[config.mk]
export PLATFORM = asap7
export DESIGN_NAME = div_unit
export DESIGN_NICKNAME = d
export VERILOG_FILES = /design/src/rtl/div_unit.sv
export SDC_FILE = /design/constraint.sdc
export NUM_CORES = 1
export LEC_CHECK = 0
export ABC_CLOCK_PERIOD_IN_PS = 695
export BUFFER_PORTS_ARGS = -buffer_cell BUFx3_ASAP7_75t_R
export CAP_MARGIN = 15
export CORE_MARGIN = 2
export CORE_UTILIZATION = 60
export CORNER = BC
export CTS_BUF_LIST = BUFx2_ASAP7_75t_R BUFx4_ASAP7_75t_R BUFx8_ASAP7_75t_R
export CTS_CLUSTER_SIZE = 12
export DETAILED_ROUTE_END_ITERATION = 8
export GPL_TIMING_DRIVEN = 1
export PLACE_DENSITY = 0.82
export SYNTH_ARGS = -nofsm -noshare
export SYNTH_HDL_FRONTEND = slang
export SYNTH_SLANG_ARGS = --single-unit
[constraint.sdc]
# times in ps, capacitances in fF
create_clock -name clk -period 695 [get_ports clk]
set_clock_uncertainty 20 [all_clocks]
set_input_delay 104.25 -clock clk [delete_from_list [all_inputs] [get_ports clk]]
set_output_delay 104.25 -clock clk [all_outputs]
set_load 2 [all_outputs]
[src/rtl/div_unit.sv]
// Iterative 32-bit integer divider for DIV/DIVU.
// Restoring division, one quotient bit per cycle. A zero divisor takes a short path that
// returns {dividend, all-ones}. The result register holds until the next completion.
module div_unit (
   input  logic        clk,
   input  logic        rst,
   input  logic        start_i,
   input  logic        signed_i,
   input  logic [31:0] a_i,
   input  logic [31:0] b_i,
   input  logic        annul_i,
   output logic        ready_o,
   output logic [63:0] result_o,
   output logic        stall_o
);

   typedef enum logic [1:0] {StIdle, StZero, StRun, StDone} state_e;

   state_e      state_q, state_d;
   logic [5:0]  cnt_q, cnt_d;
   logic [31:0] dvd_q, dvd_d;    // dividend shifts out, quotient shifts in
   logic [31:0] dvs_q, dvs_d;
   logic [31:0] rem_q, rem_d;
   logic        neg_quo_q, neg_quo_d;
   logic        neg_rem_q, neg_rem_d;
   logic [63:0] result_q, result_d;

   logic [31:0] a_mag, b_mag;
   logic [32:0] part;
   logic        no_borrow;
   logic [31:0] rem_step, quo_step;

   // State and datapath registers, asynchronous active-low reset
   always_ff @(posedge clk or negedge rst) begin
      if (!rst) begin
         state_q   <= StIdle;
         cnt_q     <= 6'd0;
         dvd_q     <= 32'd0;
         dvs_q     <= 32'd0;
         rem_q     <= 32'd0;
         neg_quo_q <= 1'b0;
         neg_rem_q <= 1'b0;
         result_q  <= 64'd0;
      end else begin
         state_q   <= state_d;
         cnt_q     <= cnt_d;
         dvd_q     <= dvd_d;
         dvs_q     <= dvs_d;
         rem_q     <= rem_d;
         neg_quo_q <= neg_quo_d;
         neg_rem_q <= neg_rem_d;
         result_q  <= result_d;
      end
   end

   // Next-state logic; annul overrides every transition
   always_comb begin
      state_d = state_q;
      if (annul_i) begin
         state_d = StIdle;
      end else begin
         unique case (state_q)
            StIdle:  if (start_i) state_d = (b_i == 32'd0) ? StZero : StRun;
            StZero:  state_d = StDone;
            StRun:   if (cnt_q == 6'd31) state_d = StDone;
            StDone:  state_d = StIdle;
            default: state_d = StIdle;
         endcase
      end
   end

   // Operand capture, restoring-division step and result formation
   always_comb begin
      a_mag     = (signed_i && a_i[31]) ? (32'd0 - a_i) : a_i;
      b_mag     = (signed_i && b_i[31]) ? (32'd0 - b_i) : b_i;

      // 33-bit compare decides the quotient bit; the 32-bit difference is exact when it is 1
      part      = {rem_q, dvd_q[31]};
      no_borrow = (part >= {1'b0, dvs_q});
      rem_step  = no_borrow ? (part[31:0] - dvs_q) : part[31:0];
      quo_step  = {dvd_q[30:0], no_borrow};

      cnt_d     = 6'd0;
      dvd_d     = dvd_q;
      dvs_d     = dvs_q;
      rem_d     = rem_q;
      neg_quo_d = neg_quo_q;
      neg_rem_d = neg_rem_q;
      result_d  = result_q;

      if (!annul_i) begin
         unique case (state_q)
            StIdle: begin
               if (start_i) begin
                  // Zero-divisor path keeps the raw dividend for the result's hi word
                  dvd_d     = (b_i == 32'd0) ? a_i : a_mag;
                  dvs_d     = b_mag;
                  rem_d     = 32'd0;
                  neg_quo_d = signed_i & (a_i[31] ^ b_i[31]);
                  neg_rem_d = signed_i & a_i[31];
               end
            end
            StZero: begin
               result_d = {dvd_q, 32'hFFFF_FFFF};
            end
            StRun: begin
               cnt_d = cnt_q + 6'd1;
               dvd_d = quo_step;
               rem_d = rem_step;
               if (cnt_q == 6'd31) begin
                  result_d = {neg_rem_q ? (32'd0 - rem_step) : rem_step,
                              neg_quo_q ? (32'd0 - quo_step) : quo_step};
               end
            end
            default: ;
         endcase
      end
   end

   // Outputs: ready is a decode of the registered state
   always_comb begin
      ready_o  = (state_q == StDone);
      result_o = result_q;
      stall_o  = start_i & ~ready_o;
   end

endmodule

==> results of run 1 <==
## layout make-up
cell class,count,share of cell area
inverter,139,0.02625
timing repair buffer,148,0.05591
tap,136,0.01713
clock inverter,8,0.004911
clock buffer,23,0.01618
sequential,170,0.2783
multi-input combinational,1166,0.5692
tie,170,0.03211
## power by group
group          internal (mW)  switching, mW  leakage (nW)  total (mW)
combinational          0.879          0.844           116        1.72
sequential             0.520          0.195          20.0       0.715
clock                  0.145          0.143          3.75       0.288
## stage by stage
stage                     utilization  cells  area (sq um)
after detailed placement       0.6627   1929         226.7
after global routing           0.6770   1960         231.6
after CTS                      0.6770   1960         231.6
after floorplan                     -   1748         217.3
final                          0.6770   1960         231.6
after global placement         0.6627   1929         226.7
## cell usage in the layout (no fill, tap or decap), drive strengths merged
cell type	n
OA211	52
OR3	72
AOI21	51
AO31	3
AOI211	4
OAI22	22
XNOR2	139
NAND2	87
OR2	40
AO211	5
AO22	29
DFFASRHQN	170
AND3	71
AO21	127
NOR3	9
TIEHI	170
AO221	19
AND5	10
OA31	5
XOR2	34
NAND3	6
BUF	171
AO32	22
AND4	32
OR5	8
INV	145
OA21	85
AO222	2
FA	1
OAI21	43
CKINVDC	2
AND2	112
AOI221	5
AOI22	28
OR4	14
NOR2	20
MAJ	9
## critical path: cells and delay by family, from the launching register on
kind / cells / cell delay [ps]
and+or+nand+nor: 6 / 196
AOI/OAI and AO/OA: 5 / 121
DFF: 1 / 69
xor gates and xnor gates: 2 / 59
buffers and inverters: 1 / 41
## routing by layer
| metal | GRT usage | vias up | part of all wire |
|---|---|---|---|
| M1 | - | 5859 | - |
| M2 | 0.2894 | 9105 | 0.35 |
| M3 | 0.2273 | 1453 | 0.47 |
| M4 | 0.04476 | 129 | 0.16 |
| M5 | 0.02581 | 6 | 0.028 |
| M6 | 0 | 2 | 0.00019 |
| M7 | 0 | - | 0 |
## cells by family after synthesis
kind of cell,count (synthesis),share of synthesized area
AO/OA/AOI/OAI,502,0.2776
XOR/XNOR,173,0.1322
flip-flops,170,0.3069
adder cells (fa/ha/maj),10,0.006597
other,1,0.0002083
buffers and inverters,242,0.06507
AND/OR/NAND/NOR,481,0.2115
## registers in the layout (all words and copies together), names as in the netlist
register,count
rem_q,32
state_q,2
dvs_q,32
dvd_q,32
neg_rem_q,1
cnt_q,6
neg_quo_q,1
result_o,64
## path summary, 6_finish.rpt
path                                          start                       end  slack [ps]  cells after the start
hold reg to reg            result_o[36]$_DFFE_PN0P_  result_o[36]$_DFFE_PN0P_          19                      1
max in group asynchronous                       rst     rem_q[14]$_DFFE_PN0P_         479                      2
setup reg to reg              dvs_q[24]$_DFFE_PN0P_  result_o[63]$_DFFE_PN0P_         162                     14
min in group asynchronous                       rst     dvd_q[10]$_DFFE_PN0P_          45                      1
hold / removal             result_o[36]$_DFFE_PN0P_  result_o[36]$_DFFE_PN0P_          19                      1
setup / recovery              dvs_q[24]$_DFFE_PN0P_  result_o[63]$_DFFE_PN0P_         162                     14
==> out/qor.yml, run 1 <==
outcome:
  status: "finished, final reports clean"
clock_tree:
  clock_root_buffer_master: "BUFx4"
  htreeDepth: 4
  cts.clk_slew.worst_paths_ps: 14
  worstSkewPairLatency_ps: 63
  postCtsResizedCells: 0
  cts.path.max_buffers: 2
  cts_made_buffers: 17
  post-cts-setup-buffer-count: 0
  post_cts_hold_buffer_count: 0
  cts.sinks: 170
  tritoncts: "built"
synth:
  synthMostInstantiatedCell: "DFFASRHQNx1"
  synth-async-reset-ratio: 1.000
  synth_top_cells_by_count: "DFFASRHQNx1, INVx1, XNOR2x2"
  synth_area_per_cell_sq_um: 0.1330
  synthDistinctLibCells: 39
  synth.yosys.warnings: 1
  synth_cells: 1579
  synth.top_cells.by_area: "DFFASRHQNx1, XNOR2x2, AO21x1, AND2x2, OA21x2"
  synth.ff_latch_count: 170
  synth_top_area_share: 0.3069
  yosys_most_used_dff: "DFFASRHQNx1"
  synth.largest_area_cell: "DFFASRHQNx1"
  synth_seq_area_share: 0.3069
  synthesis.area_sq_um: 210.0
floorplanning:
  top_level_ports: 135
  design.die.area_sq_um: 515.6
  floorplan.initialDensity: 0.6138
  rows: 68
  core_box_area_sq_um: 342.0
  die_width_um: 22.71
  die_y_um: 22.71
worst_setup_path:
  crit_path_max_fanout: 20
  critical-path-max-stage-delay_ps: 69
  end_kind: "flip-flop"
  worstPathArrival_ps: 561
  worst-setup-path-type: "flip-flop to flip-flop"
  worstPathCellList: "XNOR2x2, AND2x2, OA21x2, OR2x2, AO21x1, AOI211x1, BUFx3, AO21x1, XNOR2x2, AND4x1, AND4x1, AND5x1, OA21x2, OR3x1"
  crit_required_ps: 723
  slowest_stage: "DFFASRHQNx1"
  timing.critical_path.from_type: "flip-flop"
global_route:
  grt_pass1_vias: 14170
  gr-total-overflow: 0
  grt_first_pass_wirelength_um: 7862
  grt_use_total: 0.1198
  grt_max_degree: 70
timing:
  fin_hold_ws_ps: 18.54
  fin_setup_tns_ps: 0
  rsz0062_at_grt: "false"
  clock.fmax_mhz: 1877
  setup-violations-final: 0
  final_critical_path_setup_slack_ps: 162.2
  timing.max_slew.rel_slack: 0.07696
  slew_of_the_pin_with_the_lowest_slew_margin_ps: 295.4
  slew_violations: 0
  final.min_clock_period_ps: 532.8
  final.period_utilization: 0.7666
  final-hold-violation-count: 0
drt:
  drtPass1Iterations: 4
  ant_nets: 0
  drt_wl_total_um: 5215
  m4_wirelength_um: 815
  detail_route.wl_per_cell_um: 2.661
  route.detailed.drc: 0
  first_iter_violations: 406
  avgViaCountPerCell: 8.446
  m3RoutedLength_um: 2429
  wl_m2_um: 1821
  routed-via-count: 16550
job:
  drv.max_cap_violation_count: 0
power:
  total_power_mw: 2.726
  leakage_power_nw: 139.3
  p_per_area_nw_per_um2: 11770
  vdd.ir_drop.worst_mv: 3.724
finish:
  fillerInstances: 1812
  drive_gt1_frac: 0.3662
  area_growth_pct: 10.30
  multi_input_comb_area_sq_um: 131.8
  regArea_sq_um: 64.44
  final_nets: 1882
  n_antenna_cell: 0
placed_design:
  dp_hpwl_um: 4068
  i_o_buffers: 134
  gp_routability_congestion: 0.6156
  detailedPlace.worstSlack_ps: 145.7
worst_hold_path:
  holdCritPathClass: "flip-flop to flip-flop"
Power figures use the tool's default switching activity.
==> inputs of run 2 (changes only) <==
- ABC_CLOCK_PERIOD_IN_PS: 695 -> 510
- clock period: 695 -> 510 ps (I/O delays scaled with it)
==> out/qor.yml, run 2 (synthesis gave the netlist of run 1 again) <==
placed_design:
  i_o_buffers: 134  # unchanged
  gp_routability_congestion: 0.6364  # was 0.6156
  dp_hpwl_um: 4188  # was 4068 um
clock_tree:
  clock_root_buffer_master: "BUFx4"  # unchanged
  post-cts-setup-buffer-count: 0  # unchanged
  worstSkewPairLatency_ps: 62  # was 63 ps
  postCtsResizedCells: 0  # unchanged
  cts_made_buffers: 17  # unchanged
  tritoncts: "built"  # unchanged
  htreeDepth: 4  # unchanged
  cts.path.max_buffers: 2  # unchanged
  post_cts_hold_buffer_count: 0  # unchanged
  cts.sinks: 170  # unchanged
  cts.clk_slew.worst_paths_ps: 17  # was 14 ps
floorplanning:
  rows: 68  # unchanged
  floorplan.initialDensity: 0.6138  # unchanged
  core_box_area_sq_um: 342.0  # unchanged
  die_y_um: 22.71  # unchanged
  top_level_ports: 135  # unchanged
  design.die.area_sq_um: 515.6  # unchanged
  die_width_um: 22.71  # unchanged
global_route:
  grt_first_pass_wirelength_um: 7993  # was 7862 um
  grt_max_degree: 73  # was 70
  grt_pass1_vias: 14030  # was 14170
  gr-total-overflow: 0  # unchanged
  grt_use_total: 0.1227  # was 0.1198
timing:
  final.min_clock_period_ps: 498.3  # was 532.8 ps
  clock.fmax_mhz: 2007  # was 1877 MHz
  final.period_utilization: 0.9771  # was 0.7666
  rsz0062_at_grt: "false"  # unchanged
  fin_hold_ws_ps: 0.5420  # was 18.54 ps
  final-hold-violation-count: 0  # unchanged
  slew_of_the_pin_with_the_lowest_slew_margin_ps: 233.9  # was 295.4 ps
  fin_setup_tns_ps: 0  # unchanged
  slew_violations: 0  # unchanged
  setup-violations-final: 0  # unchanged
  timing.max_slew.rel_slack: 0.2690  # was 0.07696
worst_setup_path:
  crit_path_max_fanout: 22  # was 20
  r2r_slack_ps: 12  # was 162 ps
  reg2reg_to: "result_o[31]$_DFFE_PN0P_"  # was result_o[63]$_DFFE_PN0P_
  timing.rr.start: "rem_q[11]$_DFFE_PN0P_"  # was dvs_q[24]$_DFFE_PN0P_
  timing.critical_path.from_type: "flip-flop"  # unchanged
  crit_required_ps: 537  # was 723 ps
  end_kind: "flip-flop"  # unchanged
  worst-setup-path-type: "flip-flop to flip-flop"  # unchanged
  cell_count_of_the_worst_reg_to_reg_path: 14  # unchanged
  worstPathArrival_ps: 525  # was 561 ps
worst_hold_path:
  holdCritPathClass: "primary input to async pin"  # was flip-flop to flip-flop
finish:
  regArea_sq_um: 64.44  # unchanged
  final_nets: 1914  # was 1882
  largest_reg_flops: 64  # unchanged
  drive_gt1_frac: 0.3775  # was 0.3662
  multi_input_comb_area_sq_um: 131.8  # unchanged
  layout.cells.most_common: "BUFx3"
  n_antenna_cell: 0  # unchanged
  layout_common_cells: "BUFx3, DFFASRHQNx1, TIEHIx1"  # was DFFASRHQNx1, TIEHIx1, BUFx3
  area_growth_pct: 11.84  # was 10.30%
  fillerInstances: 1835  # was 1812
drt:
  ant_nets: 0  # unchanged
  wl_m2_um: 1830  # was 1821 um
  first_iter_violations: 554  # was 406
  drt_wl_total_um: 5334  # was 5215 um
  route.detailed.drc: 0  # unchanged
  detail_route.wl_per_cell_um: 2.676  # was 2.661 um
  avgViaCountPerCell: 8.316  # was 8.446
  routed-via-count: 16570  # was 16550
  m4_wirelength_um: 909  # was 815 um
  m3RoutedLength_um: 2495  # was 2429 um
  drtPass1Iterations: 6  # was 4
power:
  leakage_power_nw: 142.5  # was 139.3 nW
  p_per_area_nw_per_um2: 15960  # was 11770 nW/um^2
  vdd.ir_drop.worst_mv: 7.037  # was 3.724 mV
outcome:
  status: "finished, final reports clean"  # unchanged
job:
  drv.max_cap_violation_count: 0  # unchanged
## run 2: worst max-delay path, cell delays in order (launching register included)
cell	delay (ps)
DFFASRHQNx1	60
XNOR2x2	37
AND2x2	22
AO32x1	33
AO21x1	26
AND3x1	18
AOI21x1	25
BUFx6f	24
AND5x1	44
AND5x1	46
AND3x1	32
AND3x1	25
AO21x1	17
XNOR2x2	22
OA31x2	18
## run 2: cell type report
type	instances	area share
Clock buffer	21	0.01403
Tap cell	136	0.01689
Multi-Input combinational cell	1166	0.5614
Sequential cell	170	0.2744
Timing Repair Buffer	180	0.06781
Inverter	139	0.02589
Tie cell	170	0.03167
Clock inverter	11	0.007886
## run 2: power breakdown
| group | switching [mW] | leakage [nW] | internal, mW |
|---|---|---|---|
| logic | 1.18 | 119 | 1.23 |
| clock network | 0.205 | 3.58 | 0.178 |
| registers | 0.242 | 20.0 | 0.709 |
| total | 1.63 | 143 | 2.12 |
## run 2: worst max-delay path by stage
| stage | start | to | cells past startpoint |
|---|---|---|---|
| after floorplan | a_i[4] | dvd_q[31]$_DFFE_PN0P_ | 13 |
| after global placement | a_i[3] | dvd_q[31]$_DFFE_PN0P_ | 14 |
| after detailed placement | a_i[3] | dvd_q[31]$_DFFE_PN0P_ | 14 |
| after CTS | rem_q[11]$_DFFE_PN0P_ | result_o[53]$_DFFE_PN0P_ | 16 |
| after global routing | rem_q[11]$_DFFE_PN0P_ | result_o[53]$_DFFE_PN0P_ | 16 |
| final | rem_q[11]$_DFFE_PN0P_ | result_o[31]$_DFFE_PN0P_ | 14 |
## run 2: routing by layer
layer | vias up | global-route usage | part of all wire
M6 | 0 | 0 | 0
M4 | 122 | 0.04363 | 0.17
M2 | 9020 | 0.3012 | 0.34
M5 | 2 | 0.02043 | 0.019
M3 | 1506 | 0.2350 | 0.47
M1 | 5924 | - | -
M7 | - | 0 | 0
## run 2: through the flow
step             util  total power [mW]  std cells  setup WS, ps  instance area (sq um)
2_1_floorplan       -             2.908       1748         26.95                  217.3
3_3_place_gp   0.6714             3.322       1961         9.707                  229.7
3_5_place_dp   0.6714             3.345       1961         6.256                  229.7
4_1_cts        0.6865             3.720       1993         24.60                  234.8
5_1_grt        0.6865             3.845       1993         8.548                  234.8
6_report       0.6865             3.747       1993         11.70                  234.8
==> inputs of run 3 (changes only) <==
- GPL_TIMING_DRIVEN: 1 -> 0
==> out/qor.yml, run 3 (synthesis gave the netlist of run 1 again) <==
outcome:
  status: "finished, final reports clean"  # unchanged
clock_tree:
  cts_made_buffers: 17  # unchanged
  cts.sinks: 170  # unchanged
  tritoncts: "built"  # unchanged
  worstSkewPairLatency_ps: 64  # was 62 ps
  cts.path.max_buffers: 2  # unchanged
  cts.clk_slew.worst_paths_ps: 19  # was 17 ps
  htreeDepth: 4  # unchanged
  clock_root_buffer_master: "BUFx4"  # unchanged
power:
  leakage_power_nw: 145.3  # was 142.5 nW
  power_share_of_the_sequential_group: 0.237  # was 0.254
  sw_frac_of_total: 0.4409  # was 0.4345
  total_power_mw: 3.787  # was 3.747 mW
  p_per_area_nw_per_um2: 15810  # was 15960 nW/um^2
  power_report.internal_total_mw: 2.117  # was 2.119 mW
  clkPwrFrac: 0.105  # was 0.102
  combinationalPowerShare: 0.658  # was 0.644
  vdd.ir_drop.worst_mv: 5.504  # was 7.037 mV
  switchingPower_mw: 1.670  # was 1.628 mW
floorplanning:
  die_y_um: 22.71  # unchanged
  core_box_area_sq_um: 342.0  # unchanged
  rows: 68  # unchanged
  die_width_um: 22.71  # unchanged
  design.die.area_sq_um: 515.6  # unchanged
  top_level_ports: 135  # unchanged
  floorplan.initialDensity: 0.6138  # unchanged
worst_setup_path:
  crit_required_ps: 547  # was 537 ps
  timing.critical_path.from_type: "flip-flop"  # unchanged
  worst-setup-path-type: "flip-flop to flip-flop"  # unchanged
  crit_path_max_fanout: 10  # was 22
  timing.rr.start: "rem_q[11]$_DFFE_PN0P_"  # unchanged
  worstPathArrival_ps: 534  # was 525 ps
  r2r_slack_ps: 12  # about the same
  reg2reg_to: "result_o[53]$_DFFE_PN0P_"  # was result_o[31]$_DFFE_PN0P_
  cell_count_of_the_worst_reg_to_reg_path: 15  # was 14
  end_kind: "flip-flop"  # unchanged
drt:
  routed-via-count: 16940  # was 16570
  ant_nets: 0  # unchanged
  drt_wl_total_um: 5540  # was 5334 um
  avgViaCountPerCell: 8.237  # was 8.316
  route.detailed.drc: 0  # unchanged
  drtPass1Iterations: 4  # was 6
  first_iter_violations: 441  # was 554
  detail_route.wl_per_cell_um: 2.695  # was 2.676 um
global_route:
  grt_max_degree: 71  # was 73
  grt_use_total: 0.1272  # was 0.1227
  grt_first_pass_wirelength_um: 8254  # was 7993 um
  grt_pass1_vias: 14560  # was 14030
  gr-total-overflow: 0  # unchanged
timing:
  setup-violations-final: 0  # unchanged
  slew_of_the_pin_with_the_lowest_slew_margin_ps: 185.7  # was 233.9 ps
  rsz0062_at_grt: "false"  # unchanged
  timing.max_slew.rel_slack: 0.4197  # was 0.2690
  fin_setup_tns_ps: 0  # unchanged
  final-hold-violation-count: 0  # unchanged
  slew_violations: 0  # unchanged
  clock.fmax_mhz: 2009  # was 2007 MHz
  final.period_utilization: 0.9759  # was 0.9771
  final.min_clock_period_ps: 497.7  # was 498.3 ps
placed_design:
  dp.cells: 2020  # was 1961
  gp_routability_congestion: 0.6212  # was 0.6364
  i_o_buffers: 134  # unchanged
  dp_hpwl_um: 4500  # was 4188 um
finish:
  largest_reg_flops: 64  # unchanged
  finalNonFillerCells: 2056  # was 1993
  layout.core_utilization: 0.7003  # was 0.6865
  final_nets: 1977  # was 1914
  drive_gt1_frac: 0.3974  # was 0.3775
  layout_common_cells: "DFFASRHQNx1, TIEHIx1, INVx1, XNOR2x2, BUFx3"  # was BUFx3, DFFASRHQNx1, TIEHIx1
  area_growth_pct: 14.10  # was 11.84%
  n_antenna_cell: 0  # unchanged
worst_hold_path:
  holdCritPathClass: "primary input to async pin"  # unchanged
job:
  drv.max_cap_violation_count: 0  # unchanged
-- run 3: cell count changes in the layout (fill, tap and decap cells not counted), sizes merged --
cell and change:
BUF +60, INV +2, CKINVDC +1
-- run 3: worst max-delay path by stage --
| stage | slack [ps] | start | endpoint |
|---|---|---|---|
| floorplan | 27 | a_i[4] | dvd_q[31]$_DFFE_PN0P_ |
| global placement | -6 | b_i[3] | dvd_q[30]$_DFFE_PN0P_ |
| detailed placement | -9 | b_i[3] | dvd_q[30]$_DFFE_PN0P_ |
| CTS | 2 | rem_q[22]$_DFFE_PN0P_ | result_o[31]$_DFFE_PN0P_ |
| global route | 7 | rem_q[11]$_DFFE_PN0P_ | result_o[31]$_DFFE_PN0P_ |
| finish | 12 | rem_q[11]$_DFFE_PN0P_ | result_o[53]$_DFFE_PN0P_ |
-- run 3: area by class of cell --
class / instances / area [sq um]
Buffer: 103 / 7.596
Clock buffer: 18 / 2.974
Clock inverter: 14 / 2.537
Fill cell: 1843 / 102.5
Inverter: 139 / 6.080
Multi-Input combinational cell: 1166 / 131.8
Sequential cell: 170 / 64.44
Tap cell: 136 / 3.966
Tie cell: 170 / 7.436
Timing Repair Buffer: 140 / 12.71
-- run 3: per-stage QoR --
stage	hold WS, ps	setup WS (ps)	area, sq um
after floorplan	16.90	26.95	217.3
after global placement	18.07	-6.115	233.0
after detailed placement	18.25	-9.028	233.7
after CTS	1.135	1.515	239.2
after global routing	8.640	6.591	239.5
final	8.442	12.31	239.5
-- run 3: timing repair --
item,in CTS,in global routing
endpoints found under the hold margin,0,5
setup endpoints to repair,0,5
hold buffers,0,1
gates resized for setup,0,1
setup buffers,0,3
-- run 3: worst max-delay path, stage by stage (launching register included) --
cell	delay, ps
DFFASRHQNx1	58
XNOR2x2	37
AND2x2	22
AO32x1	33
AO21x1	27
AND3x1	18
AO21x1	26
BUFx2	30
OR4x1	34
AOI22x1	18
AND4x1	31
BUFx2	27
AND4x1	33
AOI21x1	16
OR4x1	28
OA211x2	27
-- run 3: metal layers --
| layer | up-vias | global-route usage | wire length, um |
|---|---|---|---|
| M1 | 6050 | - | - |
| M2 | 9172 | 0.3097 | 1882 |
| M3 | 1585 | 0.2437 | 2593 |
| M4 | 127 | 0.05006 | 956 |
| M5 | 2 | 0.01887 | 100 |
| M6 | 0 | 0 | 6 |
| M7 | - | 0 | 0 |
-- run 3: power groups by stage --
| stage | registers, mW | logic [mW] | clock network [mW] |
|---|---|---|---|
| final | 0.898 | 2.49 | 0.397 |
| after global routing | 0.906 | 2.56 | 0.412 |
| after CTS | 0.894 | 2.45 | 0.395 |
| after detailed placement | 0.906 | 2.45 | 0 |
| after global placement | 0.906 | 2.42 | 0 |
| after floorplan | 0.868 | 2.04 | 0 |
